## config.mk

```make
export PLATFORM = asap7
export DESIGN_NAME = instr_encoder_loader
export DESIGN_NICKNAME = d
export VERILOG_FILES = /design/src/rtl/instr_encoder_loader.sv
export SDC_FILE = /design/constraint.sdc
export NUM_CORES = 1
export LEC_CHECK = 0
export BUFFER_PORTS_ARGS = -buffer_cell BUFx2_ASAP7_75t_R
export CAP_MARGIN = 40
export CORE_MARGIN = 1.5
export CORE_UTILIZATION = 55
export CORNER = BC
export DETAILED_ROUTE_END_ITERATION = 12
export MAX_ROUTING_LAYER = M5
export PLACE_DENSITY_LB_ADDON = 0.1
export SETUP_SLACK_MARGIN = 2.0
export SYNTH_ARGS = -nofsm -noshare
export SYNTH_HDL_FRONTEND = slang
export SYNTH_SLANG_ARGS = --single-unit
```

## constraint.sdc

```tcl
# times in ps, capacitances in fF
create_clock -name clk_i -period 440 [get_ports clk_i]
set_input_delay 88 -clock clk_i [delete_from_list [all_inputs] [get_ports clk_i]]
set_output_delay 88 -clock clk_i [all_outputs]
set_load 2 [all_outputs]
```

## src/rtl/instr_encoder_loader.sv

```systemverilog
// rtl/instr_encoder_loader.sv - packs symbolic micro-ops into 16-bit words and loads them into instruction memory
// Optional INSTR_ENC_CKSUM_EN adds cksum_o, a running XOR of every word written.
module instr_encoder_loader #(
  parameter int AW = 8
) (
  input  logic          clk_i,
  input  logic          rst_n_i,
  input  logic          start_i,
  input  logic          finish_i,
  input  logic          in_valid_i,
  output logic          in_ready_o,
  input  logic [3:0]    mnem_i,
  input  logic [2:0]    dr_i,
  input  logic [2:0]    sa_i,
  input  logic [2:0]    sb_i,
  input  logic [5:0]    imm_i,
  output logic          imem_we_o,
  output logic [AW-1:0] imem_addr_o,
  output logic [15:0]   imem_wdata_o,
  output logic          busy_o,
  output logic          done_o,
  output logic          err_o,
`ifdef INSTR_ENC_CKSUM_EN
  output logic [15:0]   cksum_o,
`endif
  output logic [AW:0]   count_o
);

  typedef enum logic [1:0] {S_IDLE, S_LOAD, S_SEAL, S_DONE} state_t;

  state_t        state_q, state_d;
  logic [AW-1:0] wr_ptr_q, wr_ptr_d;
  logic [AW:0]   count_q, count_d;
  logic          err_q, err_d;
  logic          we_q, we_d;
  logic [AW-1:0] addr_q, addr_d;
  logic [15:0]   wdata_q, wdata_d;
  logic [15:0]   cksum_q, cksum_d;
  logic          handshake;
  logic          legal;
  logic [15:0]   enc_word;

  function automatic logic [15:0] encode(input logic [3:0] m, input logic [2:0] dr,
                                         input logic [2:0] sa, input logic [2:0] sb,
                                         input logic [5:0] imm);
    logic [15:0] w;
    case (m)
      4'd0:    w = 16'h0000;
      4'd1:    w = 16'h0001;
      4'd2:    w = {4'h2, sa, dr, imm};
      4'd3:    w = {4'h4, sa, sb, imm};
      4'd4:    w = {4'h5, sa, dr, imm};
      4'd5:    w = {4'h6, sa, dr, imm};
      4'd6:    w = {4'h7, sa, dr, imm};
      4'd7:    w = {4'hF, sa, sb, dr, 3'd0};
      4'd8:    w = {4'hF, sa, sb, dr, 3'd1};
      // shifts carry no second register operand
      4'd9:    w = {4'hF, sa, 3'd0, dr, 3'd2};
      4'd10:   w = {4'hF, sa, 3'd0, dr, 3'd3};
      4'd11:   w = {4'hF, sa, 3'd0, dr, 3'd4};
      4'd12:   w = {4'hF, sa, sb, dr, 3'd5};
      4'd13:   w = {4'hF, sa, sb, dr, 3'd6};
      default: w = 16'h0000;
    endcase
    return w;
  endfunction

  // last slot stays free so FINISH can always seal with HALT
  assign in_ready_o = (state_q == S_LOAD) && (wr_ptr_q != {AW{1'b1}});
  assign handshake  = in_valid_i && in_ready_o;
  assign legal      = (mnem_i <= 4'd13);
  assign enc_word   = encode(mnem_i, dr_i, sa_i, sb_i, imm_i);

  always_comb begin
    state_d  = state_q;
    wr_ptr_d = wr_ptr_q;
    count_d  = count_q;
    err_d    = err_q;
    we_d     = 1'b0;
    addr_d   = addr_q;
    wdata_d  = wdata_q;
    cksum_d  = cksum_q;
    case (state_q)
      S_IDLE, S_DONE: begin
        if (start_i) begin
          state_d  = S_LOAD;
          wr_ptr_d = '0;
          count_d  = '0;
          err_d    = 1'b0;
          cksum_d  = 16'h0000;
        end
      end
      S_LOAD: begin
        if (handshake) begin
          if (legal) begin
            we_d     = 1'b1;
            addr_d   = wr_ptr_q;
            wdata_d  = enc_word;
            wr_ptr_d = wr_ptr_q + AW'(1);
            count_d  = count_q + (AW+1)'(1);
            cksum_d  = cksum_q ^ enc_word;
          end else begin
            err_d = 1'b1;
          end
        end
        if (finish_i) state_d = S_SEAL;
      end
      S_SEAL: begin
        we_d    = 1'b1;
        addr_d  = wr_ptr_q;
        wdata_d = 16'h0001;
        count_d = count_q + (AW+1)'(1);
        cksum_d = cksum_q ^ 16'h0001;
        state_d = S_DONE;
      end
      default: state_d = S_IDLE;
    endcase
  end

  always_ff @(posedge clk_i or negedge rst_n_i) begin
    if (!rst_n_i) begin
      state_q  <= S_IDLE;
      wr_ptr_q <= '0;
      count_q  <= '0;
      err_q    <= 1'b0;
      we_q     <= 1'b0;
      addr_q   <= '0;
      wdata_q  <= 16'h0000;
      cksum_q  <= 16'h0000;
    end else begin
      state_q  <= state_d;
      wr_ptr_q <= wr_ptr_d;
      count_q  <= count_d;
      err_q    <= err_d;
      we_q     <= we_d;
      addr_q   <= addr_d;
      wdata_q  <= wdata_d;
      cksum_q  <= cksum_d;
    end
  end

  assign imem_we_o    = we_q;
  assign imem_addr_o  = addr_q;
  assign imem_wdata_o = wdata_q;
  assign busy_o       = (state_q == S_LOAD) || (state_q == S_SEAL);
  assign done_o       = (state_q == S_DONE);
  assign err_o        = err_q;
  assign count_o      = count_q;
`ifdef INSTR_ENC_CKSUM_EN
  assign cksum_o      = cksum_q;
`else
  logic unused_cksum;
  assign unused_cksum = ^cksum_q;
`endif

endmodule

```

-- Word-level counts from Yosys, hierarchy flattened
Index checks and enable logic that the tools add are counted.
- register bits: 45
- input port bits: 24
- output and inout port bits: 38
- word-level logic and storage cells: 69
- add/subtract/negate cells: 2
- magnitude comparators: 1
- equality and inequality tests: 22
- muxes and demuxes: 25
- reductions and logical operators: 12
- operators by type and width (cell ; count):
    $pmux 16 s13 ; 1
    $mux 8 ; 5
    $mux 16 ; 2
    $pmux 16 s2 ; 1
    $pmux 8 s2 ; 2
    $mux 9 ; 3
    $pmux 9 s3 ; 1
    $eq 4x4->1 const B ; 6
    $eq 4x3->1 const B ; 4
    $ne 2x2->1 const B ; 5
    $add 9x1->9 const B ; 1
    $add 8x1->8 const B ; 1
    $eq 4x2->1 const B ; 2
    $ne 8x8->1 const B ; 1
    $reduce_and 4->1 ; 2
    $pmux 2 s3 ; 1
    $reduce_and 3->1 ; 2
    $mux 1 ; 5
    $eq 2x2->1 const B ; 2
    $eq 4x1->1 const B ; 1
    $le 4x4->1 const B ; 1
    $mux 2 ; 2
    $pmux 1 s2 ; 2
    $reduce_bool 2->1 ; 2
    other kinds (6) ; 7

-- Depth between registers and ports, before layout
- depth in word-level cells: 5
- depth in mapped cells: 9
- mapped depth without buffers: 6

-- Worst setup path after synthesis
Ideal clock, no wire load.
- path kind: input-to-reg
- start: input mnem_i[1]
- end: register count_q[8], in the netlist count_o[8]
- library setup time: 15.3 ps
- arrival: 244.6 ps
- data required time: 424.7 ps
- setup slack: 180.2 ps
- stages: 8
- path buffers: 3
- cell sequence: BUFx2 -> NAND3x1 -> AND3x1 -> BUFx2 -> AOI21x1 -> BUFx2 -> OR4x1 -> OAI21x1
- cells in the longest elaborated chain, start to end: 3
- RTL lines (element ; line ; text):
    start: declaration ; 12 ; input logic [3:0] mnem_i,
    $le 4x4->1 ; 71 ; assign legal = (mnem_i <= 4'd13);
    $ne 2x2->1 (no source line) ; -- ;
    $reduce_and 3->1 (no source line) ; -- ;
    end signal: assignment ; 133 ; count_q <= count_d;
    end: declaration ; 33 ; logic [AW:0] count_q, count_d;
Every way passes these cells.
A chain may end at the register's enable or synchronous reset.

-- Worst setup path in the final report
- start: register state_q[1]
- end: output busy_o
- cells in the longest elaborated chain, start to end: 2
- elaborated cells between the ends (all ways): 3
- those cells by class: 2 x eq/ne; 1 x reduce/logical
- RTL lines (element ; line ; text):
    start: declaration ; 31 ; state_t state_q, state_d;
    start signal: assignment ; 131 ; state_q <= state_d;
    $eq 2x1->1 or $eq 2x2->1 (tied branches) ; 145 ; assign busy_o = (state_q == S_LOAD) || (state_q == S_SEAL);
    $logic_or 1x1->1 (*) ; 145 ;
    end: declaration ; 20 ; output logic busy_o,
Mark *: on every way between the ends. The rest lies on a longest branch, timed or not.

==> impl_results.md <==
* Status: finished, final reports clean
* Critical path's most frequent cell: NAND2x1
* Ys flop type: DFFASRHQNx1
* Comb power frac at 54.2%
* Sw Share at 41.0%
* Most frequent cells in the layout: 66 x BUFx2, 53 x INVx1, 45 x DFFASRHQNx1, 45 x TIEHIx1, 27 x OA21x2
* Clock root buffer: BUFx2
* Starting density of the core at 56.3%
* Antenna-violating nets left at 0
* DIE HEIGHT at 11.3 um
* Cell family with most CP delay: simple AND/OR/NAND/NOR gates
* Final number of setup-violating endpoints at 0
* Die Wd at 11.3 um
* Hold WC Path Type: reg -> reg
* Pin count of the biggest net entering global routing at 46
* Worst Max-Slew Pin Slew at 143 ps
* Post-synth ARST share at 100%
* Cts hold-fix bufs at 0
* Synth warn at 1
* Cts bufs inserted at 5
* Share of cells above drive strength 1 at 33.2%
* CP Max Fanout at 10
* Fmax at 3160 MHz
* Post-CTS Setup Bufs at 0
* Internal Power at 455 uW
* Drt via density at 6.52
* Hpwl dp at 593 um
* Cell variety after synth at 31
* Sequential share of power at 33.4%
* Clock transition at path regs at 33 ps
* Post-Route Setup TNS at 0 ps
* DRC at 0
* Yosys top cell area share at 45.3%
* Crit path buf inv count at 2
* Slowest stage cell, crit path: DFFASRHQNx1
* Util after Layout at 68.3%
* Commonest non-fill, non-tap cell in the layout: BUFx2
* Vias at 2,881
* Placed cell count at 434
* Grt ovf at 0
* Die Area at 127 um2
* GRT Overall Usage at 10.0%
* Core ar. at 66.9 um2
* Clock Tree Buf Depth at 2
* Arrival time worst endpoint at 229 ps
* CP Class: reg -> out
* H-Tree Level Count at 2
* Clock Power Share at 12.5%
* Sw Pwr at 316 uW
* Period minus WS final at 317 ps
* Largest stage delay, worst path at 66 ps
* IO buf count at 61
* Row count at 30
* Post-synth top area cell: DFFASRHQNx1
* Max rail drop VDD at 3.48 mV
* First-pass GRT wire length at 1270 um
* Dpl ws at 162 ps
* Skew-Pair Late Insertion Delay at 42 ps
* DRT Pass-1 Iters at 4
* Post-CTS Resized at 0
* Leakage power at 0.0207 uW
* GPL Wtd Cong at 0.588
* Slew headroom at 55.3%
* Slew Limit Fails at 0
* PwrDens at 16,900 nW/um2
* Antenna cells at 0
* PnR worst setup slack at 123 ps
* Register bit total from synthesis at 45
* Synth top area cells: DFFASRHQNx1 45%, OA21x2 7.3%, INVx1 6.2%
* Nets at 405
* Routed len/inst at 1.76 um
* Setup Skew at 4.71 ps
* Final cycle utilization of the critical path at 72.0%
* # IOs at 62
* Post-synthesis sequential area ratio at 45.3%
* Cells along the critical path: INVx1 > NAND2x1 > NAND2x1 > BUFx2
* Total of max-cap violations at 0
* Clock sinks at 45
* Mapped Area at 37.7 um2
* Vias in the first global route at 2,662
* Area grow syn2layout at 21.4%
* Element type at the critical path start: flop
* Critical Path RT at 352 ps
* Non-filler cells, final at 442
* RSZ-0062 raised after global routing: false
* Mapped Avg Cell Area at 0.134 um2
* DR iter-0 viols at 94
* Final number of hold-violating endpoints at 0
* Setup crit end kind: output port
* Post-synthesis cell count at 281
* Final WL at 776 um
* CTS tree: built
-- power by group through the flow --
stage               clock network (uW)  registers, uW  logic [uW]
floorplan                            0            250         337
global placement                     0            261         413
detailed placement                   0            262         420
CTS                               96.2            258         421
global route                       100            261         440
finish                            96.1            257         418
-- cells by family after synthesis --
group	after synthesis	synth area share (%)
buf+inv	69	9.64
compound gates	95	27.4
fa+ha+maj	2	0.697
other cells	1	0.116
simple gates	69	16.9
flops	45	45.3
-- metal layers --
layer | global-route usage [%] | up-vias | wire length, um
M4 | 3.08 | 36 | 83
M6 | - | 0 | 0
M7 | - | - | 0
M1 | - | 1116 | -
M5 | 2.46 | 0 | 31
M3 | 14.9 | 185 | 372
M2 | 17.3 | 1544 | 289
-- area by class of cell --
| cell class | instances | area [um2] |
|---|---|---|
| Fill cell | 395 | 21.2 |
| Sequential cell | 45 | 17.1 |
| Multi-Input combinational cell | 166 | 16.9 |
| Timing Repair Buffer | 63 | 4.68 |
| Inverter | 55 | 2.45 |
| Tie cell | 45 | 1.97 |
| Tap cell | 60 | 1.75 |
| Clock buffer | 7 | 0.773 |
| Clock inverter | 1 | 0.102 |
-- through the flow --
step / area [um2] / hold slack, ps / power, uW
final: 45.7 / 39.2 / 771
after global routing: 45.7 / 40.0 / 801
after CTS: 45.7 / 39.1 / 775
after detailed placement: 44.8 / 38.5 / 682
after global placement: 44.7 / 38.1 / 674
after floorplan: 39.6 / 36.9 / 587
-- state kept, by name, summed over array words and instances, names as in the netlist --
register,flops
wr_ptr_q,8
imem_wdata_o,16
count_o,9
state_q,2
imem_we_o,1
err_o,1
imem_addr_o,8
-- Yosys cell counts, types with 2 or more instances --
cell type,count
AND2x2,10
AND3x1,11
AND4x1,3
AND5x1,3
AO21x1,25
AO221x1,6
AO22x1,6
AO32x1,7
AOI21x1,6
BUFx2,11
BUFx6f,2
DFFASRHQNx1,45
INVx1,53
MAJx2,2
NAND2x1,18
NOR2x1,5
OA211x2,10
OA21x2,27
OAI21x1,6
OR2x2,4
OR3x1,8
OR4x1,4
-- worst paths after layout --
kind                       slack, ps                     from  cells past startpoint                           to
max                              123   state_q[1]$_DFFE_PN0P_                      4                       busy_o
min                               39   count_o[8]$_DFFE_PN0P_                      1       count_o[8]$_DFFE_PN0P_
max reg2reg                      197  wr_ptr_q[0]$_DFFE_PN0P_                      5      wr_ptr_q[1]$_DFFE_PN0P_
min reg2reg                       39   count_o[8]$_DFFE_PN0P_                      1       count_o[8]$_DFFE_PN0P_
max in group asynchronous        341                  rst_n_i                      1  imem_wdata_o[4]$_DFFE_PN0P_
min in group asynchronous         69                  rst_n_i                      1      wr_ptr_q[7]$_DFFE_PN0P_
Note: power is estimated with default switching activity, not from simulation.
